==> src/rtl/bin2bcd_seq_if.sv <==
// ---------------------------------------------------------------------------
// bin2bcd_seq_if
// Bundles the request/result signals of the bin2bcd_seq converter.
//
// Signals:
//   start   - conversion request from the master (sampled only while idle)
//   bin     - unsigned binary operand, IN_W bits, captured on the start edge
//   busy    - converter has a conversion in flight
//   done    - one-cycle pulse, bcd (and lz_mask) updated in the same cycle
//   bcd     - packed BCD result, digit 0 (ones) in bits [3:0]
//   lz_mask - leading-zero blanking mask (only with BIN2BCD_LZ_MASK_EN)
//
// Modports:
//   master - requester side (drives start/bin)
//   slave  - converter side (drives busy/done/bcd)
//
// Optional feature macro: BIN2BCD_LZ_MASK_EN adds lz_mask.
// ---------------------------------------------------------------------------
interface bin2bcd_seq_if #(
    parameter int IN_W   = 12,
    parameter int DIGITS = 4
);
    logic                  start;
    logic [IN_W-1:0]       bin;
    logic                  busy;
    logic                  done;
    logic [4*DIGITS-1:0]   bcd;
`ifdef BIN2BCD_LZ_MASK_EN
    logic [DIGITS-1:0]     lz_mask;

    modport master (output start, output bin,
                    input  busy,  input  done, input bcd, input lz_mask);
    modport slave  (input  start, input  bin,
                    output busy,  output done, output bcd, output lz_mask);
`else
    modport master (output start, output bin,
                    input  busy,  input  done, input bcd);
    modport slave  (input  start, input  bin,
                    output busy,  output done, output bcd);
`endif
endinterface

==> src/rtl/bin2bcd_seq.sv <==
// ---------------------------------------------------------------------------
// bin2bcd_seq
// Sequential binary-to-BCD converter (shift-and-add-3 / double dabble),
// one input bit per clock. Feeds the BCD-to-seven-segment decoder stage;
// bcd is held between conversions so the display never shows partial values.
//
// Parameters:
//   IN_W   - binary input width (default 12)
//   DIGITS - number of BCD digits (default 4); must satisfy
//            10**DIGITS > 2**IN_W - 1 so no digit can overflow
//
// Ports:
//   clk       - system clock, rising edge
//   rst       - synchronous reset, active high
//   bus       - bin2bcd_seq_if.slave (start, bin, busy, done, bcd[, lz_mask])
//   dbg_state - current FSM state (IDLE=0, SHIFT=1, DONE=2)
//
// Optional feature macro: BIN2BCD_LZ_MASK_EN
//   Adds bus.lz_mask: bit k (k>=1) set when digit k and every more
//   significant digit are zero; bit 0 is always 0. Registered with bcd.
//
// Handshake: a request is taken when start=1 at a rising edge while the
// FSM is IDLE (busy=0); bin is captured on that edge. start is ignored
// (not queued) while busy=1 or in the DONE state. Completion is a single
// cycle done=1, with bcd already valid in that cycle. A start asserted in
// the done cycle is accepted, so conversions can run every IN_W+2 clocks.
// ---------------------------------------------------------------------------
module bin2bcd_seq #(
    parameter int IN_W   = 12,
    parameter int DIGITS = 4
) (
    input  logic                 clk,
    input  logic                 rst,
    bin2bcd_seq_if.slave         bus,
    output logic [1:0]           dbg_state
);

    localparam int BCD_W  = 4 * DIGITS;
    localparam int WORK_W = BCD_W + IN_W;
    localparam int CNT_W  = $clog2(IN_W + 1);

    typedef enum logic [1:0] {
        IDLE  = 2'd0,
        SHIFT = 2'd1,
        DONE  = 2'd2
    } state_t;

    state_t              state;
    state_t              state_n;

    logic [WORK_W-1:0]   work;       // {bcd digits, remaining binary bits}
    logic [WORK_W-1:0]   work_adj;   // work after the per-digit +3 step
    logic [CNT_W-1:0]    cnt;
    logic [BCD_W-1:0]    bcd_q;
    logic                done_q;

    logic                do_load;
    logic                do_shift;
    logic                do_finish;

    // ------------------------------------------------------------------
    // FSM state register
    // ------------------------------------------------------------------
    always_ff @(posedge clk) begin
        if (rst) begin
            state <= IDLE;
        end else begin
            state <= state_n;
        end
    end

    // ------------------------------------------------------------------
    // FSM next state and control strobes
    // ------------------------------------------------------------------
    always_comb begin
        state_n   = state;
        do_load   = 1'b0;
        do_shift  = 1'b0;
        do_finish = 1'b0;
        case (state)
            IDLE: begin
                if (bus.start) begin
                    do_load = 1'b1;
                    state_n = SHIFT;
                end
            end
            SHIFT: begin
                do_shift = 1'b1;
                // cnt still holds the pre-increment value here, so IN_W-1
                // marks the edge that performs the final iteration.
                if (cnt == CNT_W'(IN_W - 1)) begin
                    state_n = DONE;
                end
            end
            DONE: begin
                do_finish = 1'b1;
                state_n   = IDLE;
            end
            default: begin
                state_n = IDLE;
            end
        endcase
    end

    // ------------------------------------------------------------------
    // Add-3 correction: any BCD digit >= 5 would become >= 10 after the
    // shift, so pre-add 3 to make the carry land in the next digit.
    // Addition stays inside the nibble.
    // ------------------------------------------------------------------
    always_comb begin
        work_adj = work;
        for (int k = 0; k < DIGITS; k++) begin
            if (work[IN_W + 4*k +: 4] >= 4'd5) begin
                work_adj[IN_W + 4*k +: 4] = work[IN_W + 4*k +: 4] + 4'd3;
            end
        end
    end

`ifdef BIN2BCD_LZ_MASK_EN
    logic [DIGITS-1:0] lz_next;
    logic [DIGITS-1:0] lz_q;
    logic              zero_run;

    // Walk from the most significant digit down; a digit is blanked only
    // while every digit above it (and itself) is zero. Digit 0 never
    // blanks so a value of zero still shows one "0".
    always_comb begin
        lz_next  = '0;
        zero_run = 1'b1;
        for (int k = DIGITS - 1; k >= 1; k--) begin
            zero_run   = zero_run & (work[IN_W + 4*k +: 4] == 4'd0);
            lz_next[k] = zero_run;
        end
    end
`endif

    // ------------------------------------------------------------------
    // Datapath: working register, iteration counter, result registers
    // ------------------------------------------------------------------
    always_ff @(posedge clk) begin
        if (rst) begin
            work   <= '0;
            cnt    <= '0;
            bcd_q  <= '0;
            done_q <= 1'b0;
`ifdef BIN2BCD_LZ_MASK_EN
            lz_q   <= '0;
`endif
        end else begin
            done_q <= do_finish;
            if (do_load) begin
                work <= {{BCD_W{1'b0}}, bus.bin};
                cnt  <= '0;
            end else if (do_shift) begin
                work <= work_adj << 1;
                cnt  <= cnt + CNT_W'(1);
            end
            if (do_finish) begin
                bcd_q <= work[WORK_W-1 -: BCD_W];
`ifdef BIN2BCD_LZ_MASK_EN
                lz_q  <= lz_next;
`endif
            end
        end
    end

    assign bus.busy  = (state != IDLE);
    assign bus.done  = done_q;
    assign bus.bcd   = bcd_q;
`ifdef BIN2BCD_LZ_MASK_EN
    assign bus.lz_mask = lz_q;
`endif
    assign dbg_state = state;

endmodule
==> src/flat_wrapper.sv <==
// flat-port wrapper written by rule: the top's interface ports become plain ports
module bin2bcd_seq_flat 
#(
    parameter int IN_W   = 12,
    parameter int DIGITS = 4
)
  (clk, rst, dbg_state, bus_start, bus_bin, bus_busy, bus_done, bus_bcd);
  bin2bcd_seq_if #(.IN_W(IN_W), .DIGITS(DIGITS)) bus_i ();
  input  logic clk;
  input  logic rst;
  output logic [1:0] dbg_state;
  input wire logic [$bits(bus_i.start)-1:0] bus_start;
  input wire logic [$bits(bus_i.bin)-1:0] bus_bin;
  output wire logic [$bits(bus_i.busy)-1:0] bus_busy;
  output wire logic [$bits(bus_i.done)-1:0] bus_done;
  output wire logic [$bits(bus_i.bcd)-1:0] bus_bcd;
  assign bus_i.start = bus_start;
  assign bus_i.bin = bus_bin;
  assign bus_busy = bus_i.busy;
  assign bus_done = bus_i.done;
  assign bus_bcd = bus_i.bcd;
  bin2bcd_seq #(.IN_W(IN_W), .DIGITS(DIGITS)) u_core (.clk(clk), .rst(rst), .bus(bus_i), .dbg_state(dbg_state));
endmodule
==> config.mk <==
export PLATFORM = asap7
export DESIGN_NAME = bin2bcd_seq_flat
export DESIGN_NICKNAME = d
export VERILOG_FILES = /design/src/rtl/bin2bcd_seq_if.sv /design/src/rtl/bin2bcd_seq.sv /design/src/flat_wrapper.sv
export SDC_FILE = /design/constraint.sdc
export NUM_CORES = 1
export LEC_CHECK = 0
export BUFFER_PORTS_ARGS = -buffer_cell BUFx4_ASAP7_75t_R
export CORE_ASPECT_RATIO = 1.2
export CORE_MARGIN = 0.5
export CORE_UTILIZATION = 58
export CORNER = BC
export DETAILED_ROUTE_END_ITERATION = 6
export PLACE_DENSITY = 0.81
export SYNTH_ARGS = -nofsm -noshare
export SYNTH_HDL_FRONTEND = slang
export SYNTH_SLANG_ARGS = --single-unit
==> constraint.sdc <==
# times in ps, capacitances in fF
create_clock -name clk -period 170 [get_ports clk]
set_clock_uncertainty 10 [all_clocks]
set_input_delay 17 -clock clk [delete_from_list [all_inputs] [get_ports clk]]
set_output_delay 17 -clock clk [all_outputs]
set_load 0.5 [all_outputs]
==> results of run 1 <==
-- where the power goes --
group	leakage, nW	internal, mW	switching [mW]
clock network	0.582	0.0982	0.149
registers	8.42	0.466	0.0115
logic	21.9	0.0700	0.0648
total	30.9	0.635	0.225
-- state kept, by name, summed over array words and instances (netlist names) --
signal	cells
u_core.work	28
u_core.bus.bcd	16
u_core.cnt	4
u_core.dbg_state	2
u_core.bus.done	1
-- repair_timing --
item	4_1_cts	5_1_grt
gates resized for setup	4	7
endpoints found under the hold margin	12	0
hold buffers	15	0
setup endpoints to repair	1	16
setup buffers	1	2
pin swaps	1	1
-- area by class of cell --
cell class	count	area share (%)
Timing Repair Buffer	76	16.9
Clock buffer	7	1.61
Multi-Input combinational cell	179	41.0
Sequential cell	51	33.5
Clock inverter	1	0.164
Tap cell	64	4.20
Inverter	25	2.59
-- synthesized netlist by cell type, drive strengths merged --
library cell  instances  area share (%)
OA21                 19             5.3
DFFHQN               51              41
AO21                 16             3.8
INV                  25             3.2
BUF                  22             6.5
AOI211                4             1.9
NOR2                  4            0.96
OAI21                 1            0.32
OR5                   1            0.32
NAND2                40             9.6
OR3                  25             6.0
OR2                   5             1.4
XOR2                  3             1.3
OA211                21             6.7
AOI21                20             6.4
AND2                  8             1.9
AND3                  6             1.4
OR4                   4             1.1
XNOR2                 2            0.88
-- layout by cell type (no fill, tap or decap), drive strengths merged --
master and instances:
NAND2 40, XOR2 3, XNOR2 2, AND2 8, INV 26, OA21 19, BUF 83, OR3 25
AND3 6, NOR2 4, OR2 5, AOI21 20, OR4 4, OR5 1, OAI21 1, DFFHQN 51
OA211 21, AO21 16, AOI211 4
-- layer usage --
| metal | GRT usage [%] | wire (um) | vias up |
|---|---|---|---|
| M3 | 20.7 | 310 | 111 |
| M6 | 0 | 0 | 0 |
| M5 | 2.91 | 14 | 0 |
| M1 | - | - | 1053 |
| M4 | 2.35 | 40 | 21 |
| M7 | 0 | 0 | - |
| M2 | 19.8 | 215 | 1343 |
-- how the worst min path moves through the flow --
stage / startpoint / to / slack [ps] / cells after the start
6_report: bus_bin[7] / u_core.work[7] / 6 / 5
5_1_grt: bus_bin[7] / u_core.work[7] / 4 / 5
4_1_cts: rst / u_core.work[7] / 6 / 4
3_5_place_dp: bus_bin[0] / u_core.work[0] / 31 / 3
3_3_place_gp: bus_bin[0] / u_core.work[0] / 30 / 3
2_1_floorplan: bus_bin[0] / u_core.work[0] / 12 / 2
-- tightest hold or removal path: cells and delay by family --
kind,cells,cell delay [ps]
buf+inv,2,27
compound gates,2,20
simple gates,1,8
-- metrics by stage --
step | hold WS [ps] | utilization (%)
after floorplan | 11.9 | -
after global placement | 30.5 | 67.6
after detailed placement | 30.6 | 67.6
after CTS | 5.66 | 71.0
after global routing | 4.17 | 71.6
final | 5.54 | 71.6
-- cell families after synthesis --
family	after synthesis	synth area share [%]
buf+inv	47	9.68
xor+xnor	5	2.20
flops	51	40.8
compound gates	81	24.5
simple gates	93	22.8
==> metrics.md, run 1 <==
| Metric | Value |
|---|---|
| FF+latch area | `14.9 um2` |
| RSZ-0062 raised after global routing | `true` |
| Min Clock Period, post-route | `165 ps` |
| CP peak stage delay | `58 ps` |
| CP delay by family, top | `flip-flops` |
| Final Max Tran Viols | `0` |
| Ports | `35` |
| Top cell by count, worst path | `BUFx6f` |
| Clock-pin slew on the worst setup and hold paths | `35 ps` |
| Mapped Area | `36.5 um2` |
| Synth-to-layout area growth | `21.9%` |
| Final Hold Viols | `0` |
| Synth Register Bits | `51` |
| Tot GR Track Use | `9.48%` |
| CTS H-Tree Depth | `2` |
| Mean Syn Cell Area | `0.132 um2` |
| Synth Net Count | `292` |
| Vias per cell | `6.27` |
| Syn Inst Count | `277` |
| Crit start category | `flip-flop` |
| P_leak | `30.9 nW` |
| Vias | `2,528` |
| Final period util | `97.3%` |
| Worst-case vdd ir drop | `4470 uV` |
| CTS root buf | `BUFx2` |
| Data required, critical path | `143 ps` |
| HPWL after DPL | `423 um` |
| Final Non-Filler Cells | `403` |
| Final worst setup slack | `4.54 ps` |
| Placed Instance Area | `41.9 um2` |
| R2r setup slk | `5 ps` |
| Synth warn | `1` |
| Crit-path max FO | `5` |
| Global route overflow | `0` |
| Cells on worst reg2reg path | `5` |
| WP depth | `3` |
| Relative slew slack | `74.0%` |
| Largest net degree at the start of global routing | `20` |
| GP Congestion | `0.504` |
| Fin Setup TNS | `0 ps` |
| Max-Cap Viols | `0` |
| Port buffer count | `34` |
| Worst path cell trace | `BUFx6f > NAND2x2 > BUFx6f` |
| DR WL/cell | `1.44 um` |
| Number of global-route vias before repair | `2,354` |
| Worst-Margin Slew | `83.1 ps` |
| Starting Density | `58.7%` |
| Num CTS Buffers | `5` |
| Nets@finish | `353` |
| Setup-failing EPs final | `0` |
| Area of the multi-input gates | `18.2 um2` |
| Clk sinks | `51` |
| Placed cells | `377` |
| Final Total Pwr | `0.860 mW` |
| Post-place setup slack | `4.93 ps` |
| Worst hold path type | `input pin to flip-flop` |
| Crit path arrival time | `138 ps` |
| Share of layout cells above drive strength 1 | `43.7%` |
| DRT iter0 DRCs | `44` |
| Clk Latency, worst-skew pair | `43 ps` |
| Buf/Inv on CP | `2` |
| Seq/Total Area, Yosys | `40.8%` |
| Slowest cell on crit path | `DFFHQNx2` |
| WL final | `581 um` |
| Reg2reg end | `u_core.bus.bcd[6]` |
| Critical path type | `flip-flop to output pin` |
| Distinct cells, synth | `25` |
| Critical Path End Type | `output pin` |
| Die Y | `9.68 um` |
| Worst R2R Start | `u_core.dbg_state[0]` |
| Total die area | `79.7 um2` |
| Placeable core area | `62.1 um2` |
| Die Wd | `8.24 um` |
| Routed Antenna Nets | `0` |
| Cell row count | `32` |
| Number of diodes | `0` |
| F_max | `6040 MHz` |
| DRC | `0` |
| CP endpoint | `bus_busy` |
| Total power per unit cell area | `19,300 mW/mm2` |
| Status | `complete, no violations` |
| DRT Pass-1 Iters | `2` |
| CP startpoint | `u_core.dbg_state[1]` |
| Final instance area | `44.4 um2` |
| CTS tree | `done` |
| First-pass GRT wire length | `971 um` |
| Longest Clk Path Bufs | `2` |
| Layout filler cell count | `313` |
(Power assumes the default switching activity.)
==> run 2, diff against run 1 <==
--- a/config.mk
+++ b/config.mk
@@ -11,6 +11,7 @@
 export CORE_UTILIZATION = 58
 export CORNER = BC
 export DETAILED_ROUTE_END_ITERATION = 6
+export MAX_ROUTING_LAYER = M5
 export PLACE_DENSITY = 0.81
 export SYNTH_ARGS = -nofsm -noshare
 export SYNTH_HDL_FRONTEND = slang
==> metrics.md, run 2 (same netlist as run 1, synthesis figures left out) <==
| Metric | Value |
|---|---|
| Status | `complete, no violations` |
| Critical path type | `flip-flop to flip-flop` |
| Layout filler cell count | `309 (-1.3%)` |
| Largest net degree at the start of global routing | `20 (unchanged)` |
| Starting Density | `58.7% (unchanged)` |
| CTS tree | `done` |
| Crit-path max FO | `16 (+11)` |
| Worst-case vdd ir drop | `4840 uV (+8.2%)` |
| Crit path arrival time | `188 ps (+49 ps)` |
| Placed Instance Area | `41.9 um2 (unchanged)` |
| Worst hold path type | `input pin to flip-flop` |
| Total die area | `79.7 um2 (unchanged)` |
| Cell row count | `32 (unchanged)` |
| Global route overflow | `0 (unchanged)` |
| Worst-Margin Slew | `85.3 ps (+2.24 ps)` |
| CTS H-Tree Depth | `2 (unchanged)` |
| Min Clock Period, post-route | `167 ps (+1.35 ps)` |
| HPWL after DPL | `411 um (-2.7%)` |
| Number of diodes | `0 (unchanged)` |
| Num CTS Buffers | `5 (unchanged)` |
| Max-Cap Viols | `0 (unchanged)` |
| Die Wd | `8.24 um (unchanged)` |
| F_max | `5990 MHz (-0.81%)` |
| Most common cell after layout, fill and taps aside | `DFFHQNx1` |
| Share of layout cells above drive strength 1 | `43.7% (about the same)` |
| Final Max Tran Viols | `0 (unchanged)` |
| Final Non-Filler Cells | `405 (+0.50%)` |
| Synth-to-layout area growth | `21.7%` |
| WL final | `584 um (+0.52%)` |
| M3 wire length | `305 um (-1.6%)` |
| Longest Clk Path Bufs | `2 (unchanged)` |
| Commonest non-fill, non-tap cells in the layout | `DFFHQNx1, NAND2x1, BUFx4` |
| Placeable core area | `62.1 um2 (unchanged)` |
| Setup-failing EPs final | `0 (unchanged)` |
| Final Hold Viols | `0 (unchanged)` |
| Clock-pin slew on the worst setup and hold paths | `33 ps (-2 ps)` |
| P_leak | `30.9 nW (about the same)` |
| Port buffer count | `34 (unchanged)` |
| FF+latch area | `14.9 um2 (unchanged)` |
| M4 Wirelength | `37 um (-7.5%)` |
| Ports | `35 (unchanged)` |
| Routed Antenna Nets | `0 (unchanged)` |
| Critical Path End Type | `flip-flop` |
| Number of global-route vias before repair | `2,305 (-2.1%)` |
| Area of the multi-input gates | `18.2 um2 (-0.32%)` |
| Vias per cell | `6.24 (-0.53%)` |
| Tot GR Track Use | `12.5% (+3.0 points)` |
| First-pass GRT wire length | `973 um (+0.21%)` |
| DRC | `0 (unchanged)` |
| GP Congestion | `0.510 (+1.2%)` |
| Data required, critical path | `191 ps (+48 ps)` |
| Vias | `2,527 (-0.040%)` |
| Clk Latency, worst-skew pair | `42 ps (about the same)` |
| DRT iter0 DRCs | `30 (-32%)` |
| Die Y | `9.68 um (unchanged)` |
| Relative slew slack | `73.3% (-0.70 points)` |
| Biggest register | `u_core.work` |
| Crit start category | `flip-flop` |
| DRT Pass-1 Iters | `3 (+1)` |
| Clk sinks | `51 (unchanged)` |
| R2r setup slk | `3 ps (-2 ps)` |
| Total power per unit cell area | `18,700 mW/mm2 (-3.4%)` |
| Placed cells | `377 (unchanged)` |
| Nets@finish | `355 (+0.57%)` |
| Final period util | `98.1% (+0.80 points)` |
| Max FFs per register | `28 (unchanged)` |
| CTS root buf | `BUFx2` |
| M2 Wirelength | `227 um (+5.6%)` |
| Final instance area | `44.4 um2 (-0.20%)` |
| DR WL/cell | `1.44 um (about the same)` |
[run 2: cell types whose count changed in the layout (fill, tap and decap cells not counted)]
cell / before / now
BUFx6f: 10 / 8
BUFx2: 20 / 21
INVx3: 3 / 2
BUFx3: 18 / 21
NAND2x1: 38 / 39
BUFx4f: 2 / 4
NAND2x2: 2 / 1
BUFx12: 1 / 0
[run 2: worst max-delay path, stage by stage (launching register included)]
cell      delay [ps]
DFFHQNx2          55
BUFx3             18
AND2x4            20
BUFx3             19
OR3x1             22
AOI21x1            9
[run 2: repair_timing]
action	in CTS	in global routing
setup buffers	3	2
hold buffers	15	0
pin swaps	1	1
setup endpoints to repair	1	12
gates resized for setup	2	6
hold endpoints to repair	12	0
[run 2: final timing paths]
path	endpoint	cells past startpoint	startpoint
worst max-delay path	u_core.work[0]	5	u_core.dbg_state[1]
worst min-delay path	u_core.work[11]	5	bus_bin[11]
worst max register to register	u_core.work[0]	5	u_core.dbg_state[1]
worst min register to register	u_core.work[7]	2	u_core.work[7]
[run 2: area by class of cell]
| class | count | share of cell area (%) |
|---|---|---|
| inverter | 25 | 2.60 |
| clock buffer | 8 | 1.51 |
| sequential | 51 | 33.6 |
| tap | 64 | 4.21 |
| timing repair buffer | 78 | 17.1 |
| multi-input combinational | 179 | 41.0 |
[run 2: stage by stage]
stage | utilization, % | TNS, ps | power [mW] | worst slack [ps] | hold slack (ps)
after floorplan | - | 0 | 0.591 | 5.88 | 11.9
after global placement | 67.6 | 0 | 0.614 | 7.30 | 30.6
after detailed placement | 67.6 | 0 | 0.615 | 5.59 | 30.9
after CTS | 70.9 | 0 | 0.826 | 0.238 | 6.25
after global routing | 71.5 | -0.660 | 0.846 | -0.660 | 5.38
final | 71.5 | 0 | 0.829 | 3.19 | 6.70
[run 2: per-layer routing]
metal | share of wire [%] | track usage (%)
M2 | 39 | 20.8
M3 | 52 | 20.5
M4 | 6.3 | 2.35
M5 | 2.2 | 2.80
M6 | 0 | -
M7 | 0 | -
[run 2: where the power goes]
part	switching [mW]	internal, mW	leakage (nW)
clock	0.142	0.0759	0.435
sequential	0.0114	0.466	8.42
combinational	0.0644	0.0684	22.0
total	0.218	0.611	30.9
==> run 3, diff against run 2 <==
--- a/config.mk
+++ b/config.mk
@@ -5,6 +5,7 @@
 export SDC_FILE = /design/constraint.sdc
 export NUM_CORES = 1
 export LEC_CHECK = 0
+export ABC_AREA = 1
 export BUFFER_PORTS_ARGS = -buffer_cell BUFx4_ASAP7_75t_R
 export CORE_ASPECT_RATIO = 1.2
 export CORE_MARGIN = 0.5
==> metrics.md, run 3 <==
| Metric | Value |
|---|---|
| Top cells by area, synth | `DFFHQNx1, AOI21x1, NAND2x1` |
| Worst path cell trace | `BUFx3 > INVx2 > BUFx4` |
| Total die area | `84.8 um2 (+6.4%)` |
| Clk sinks | `51 (unchanged)` |
| First-pass GRT wire length | `1080 um (+11%)` |
| Async SR Flop Fraction | `0% (unchanged)` |
| DRT Pass-1 Iters | `4 (+1)` |
| CP peak stage delay | `43 ps (-12 ps)` |
| Starting Density | `59.3% (+0.52 points)` |
| P_leak | `31.0 nW (+0.38%)` |
| Ports | `35 (unchanged)` |
| Synth Register Bits | `51 (unchanged)` |
| WL final | `597 um (+2.2%)` |
| Slowest cell on crit path | `DFFHQNx1` |
| DRC | `0 (unchanged)` |
| HPWL after DPL | `423 um (+2.8%)` |
| Biggest register | `u_core.work` |
| Synth Net Count | `328 (+12%)` |
| Max-Cap Viols | `0 (unchanged)` |
| DRT iter0 DRCs | `28 (-6.7%)` |
| Die Y | `9.99 um (+3.2%)` |
| Post-place setup slack | `-0.492 ps (-6.08 ps)` |
| R2r setup slk | `9 ps (+5 ps)` |
| Min Clock Period, post-route | `162 ps (-5.27 ps)` |
| Yosys top cell by area | `DFFHQNx1` |
| Status | `complete, no violations` |
| Die Wd | `8.49 um (+3.1%)` |
| Synth-to-layout area growth | `23.0%` |
| Final period util | `95.0% (-3.1 points)` |
| Critical path type | `flip-flop to output pin` |
| Worst hold path type | `input pin to flip-flop` |
| CTS root buf | `BUFx2` |
| Post-synth top cells | `AOI21x1, DFFHQNx1, NAND2x1` |
| Final worst setup slack | `8.46 ps (+5.27 ps)` |
| Synth warn | `1 (unchanged)` |
| Worst-case vdd ir drop | `6160 uV (+27%)` |
| Commonest non-fill, non-tap cells in the layout | `AOI21x1, DFFHQNx1, NAND2x1` |
| CTS tree | `done` |
| Setup-failing EPs final | `0 (unchanged)` |
| Syn Inst Count | `313 (+13%)` |
| Share of layout cells above drive strength 1 | `35.1% (-8.6 points)` |
| RSZ-0062 raised after global routing | `false` |
| F_max | `6190 MHz (+3.3%)` |
| Num CTS Buffers | `5 (unchanged)` |
| Placeable core area | `65.9 um2 (+6.2%)` |
| Nets@finish | `393 (+11%)` |
| CTS H-Tree Depth | `2 (unchanged)` |
| Top-area cell type share of the netlist area | `38.1% (-2.7 points)` |
| Vias per cell | `5.83 (-6.5%)` |
| Number of diodes | `0 (unchanged)` |
| Vias | `2,596 (+2.7%)` |
| Worst-Margin Slew | `63.5 ps (-21.8 ps)` |
| Clock-pin slew on the worst setup and hold paths | `35 ps (+2 ps)` |
| Relative slew slack | `80.1% (+6.8 points)` |
| Distinct cells, synth | `23 (-8.0%)` |
| Tot GR Track Use | `13.0% (+0.53 points)` |
| Max FFs per register | `28 (unchanged)` |
| Final Hold Viols | `0 (unchanged)` |
| Total power per unit cell area | `22,900 mW/mm2 (+23%)` |
| WHS | `3.43 ps (-3.27 ps)` |
| Ys flop type | `DFFHQNx1` |
| Mean Syn Cell Area | `0.125 um2 (-5.2%)` |
| Crit start category | `flip-flop` |
| Fin Setup TNS | `0 ps (unchanged)` |
| Crit path arrival time | `135 ps (-53 ps)` |
| DR WL/cell | `1.34 um (-7.0%)` |
| Cell row count | `33 (+3.1%)` |
| Critical Path End Type | `output pin` |
| Global route overflow | `0 (unchanged)` |
| Most numerous cell in the Yosys netlist | `AOI21x1` |
| Seq/Total Area, Yosys | `38.1% (-2.7 points)` |
| GP Congestion | `0.536 (+5.1%)` |
| Longest Clk Path Bufs | `2 (unchanged)` |
| Final Max Tran Viols | `0 (unchanged)` |
| Number of global-route vias before repair | `2,613 (+13%)` |
| Most common cell after layout, fill and taps aside | `AOI21x1` |
| Mapped Area | `39.1 um2 (+7.2%)` |
| Routed Antenna Nets | `0 (unchanged)` |
| Crit-path max FO | `4 (-12)` |
| Port buffer count | `34 (unchanged)` |
| Largest net degree at the start of global routing | `17 (-15%)` |
| Clk Latency, worst-skew pair | `43 ps (about the same)` |
| Data required, critical path | `143 ps (-48 ps)` |
## run 3: kinds of logic after synthesis
logic type	Yosys count	share of synthesized area (%)
AOI/OAI and AO/OA	97	28.5
xor gates and xnor gates	3	1.23
buffers and inverters	66	9.97
DFF	51	38.1
and+or+nand+nor	96	22.2
## run 3: worst max-delay path: cells and delay by family (launching register included)
kind,cells,cell delay [ps]
buffers and inverters,3,48
flip-flops,1,43
## run 3: stage by stage
step                utilization, %  std cells  cell area, um2  total power, mW
floorplan                        -        313            39.1            0.677
global placement              66.7        404            44.0            0.705
detailed placement            66.7        404            44.0            0.707
CTS                           72.3        442            47.7             1.10
global route                  72.9        445            48.0             1.13
finish                        72.9        445            48.0             1.10
## run 3: path summary, 6_finish.rpt
path                                   endpoint                start  depth (start not counted)
worst max-delay path               dbg_state[0]  u_core.dbg_state[0]                          3
worst min-delay path             u_core.work[1]           bus_bin[1]                          5
worst max register to register  u_core.work[17]  u_core.dbg_state[0]                          7
worst min register to register    u_core.cnt[2]        u_core.cnt[2]                          2
## run 3: layout make-up
cell class | instances | area (um2)
Tap cell | 66 | 1.92
Inverter | 42 | 1.88
Multi-Input combinational cell | 196 | 20.4
Timing Repair Buffer | 82 | 7.52
Fill cell | 310 | 17.9
Sequential cell | 51 | 14.9
Clock buffer | 8 | 1.47
## run 3: repair_timing
| action | in CTS | in global routing |
|---|---|---|
| setup endpoints to repair | 2 | 2 |
| hold buffers | 28 | 0 |
| endpoints found under the hold margin | 16 | 0 |
| setup buffers | 2 | 3 |
| gates resized for setup | 1 | 4 |
## run 3: metal layers
metal	track usage [%]	wire length, um
M7	-	0
M6	-	0
M5	2.44	15
M4	2.29	31
M3	21.4	314
M2	22.2	235
## run 3: report_power, final
part | internal, mW | switching, mW
logic | 0.0929 | 0.117
clock network | 0.238 | 0.155
registers | 0.476 | 0.0232
total | 0.807 | 0.295
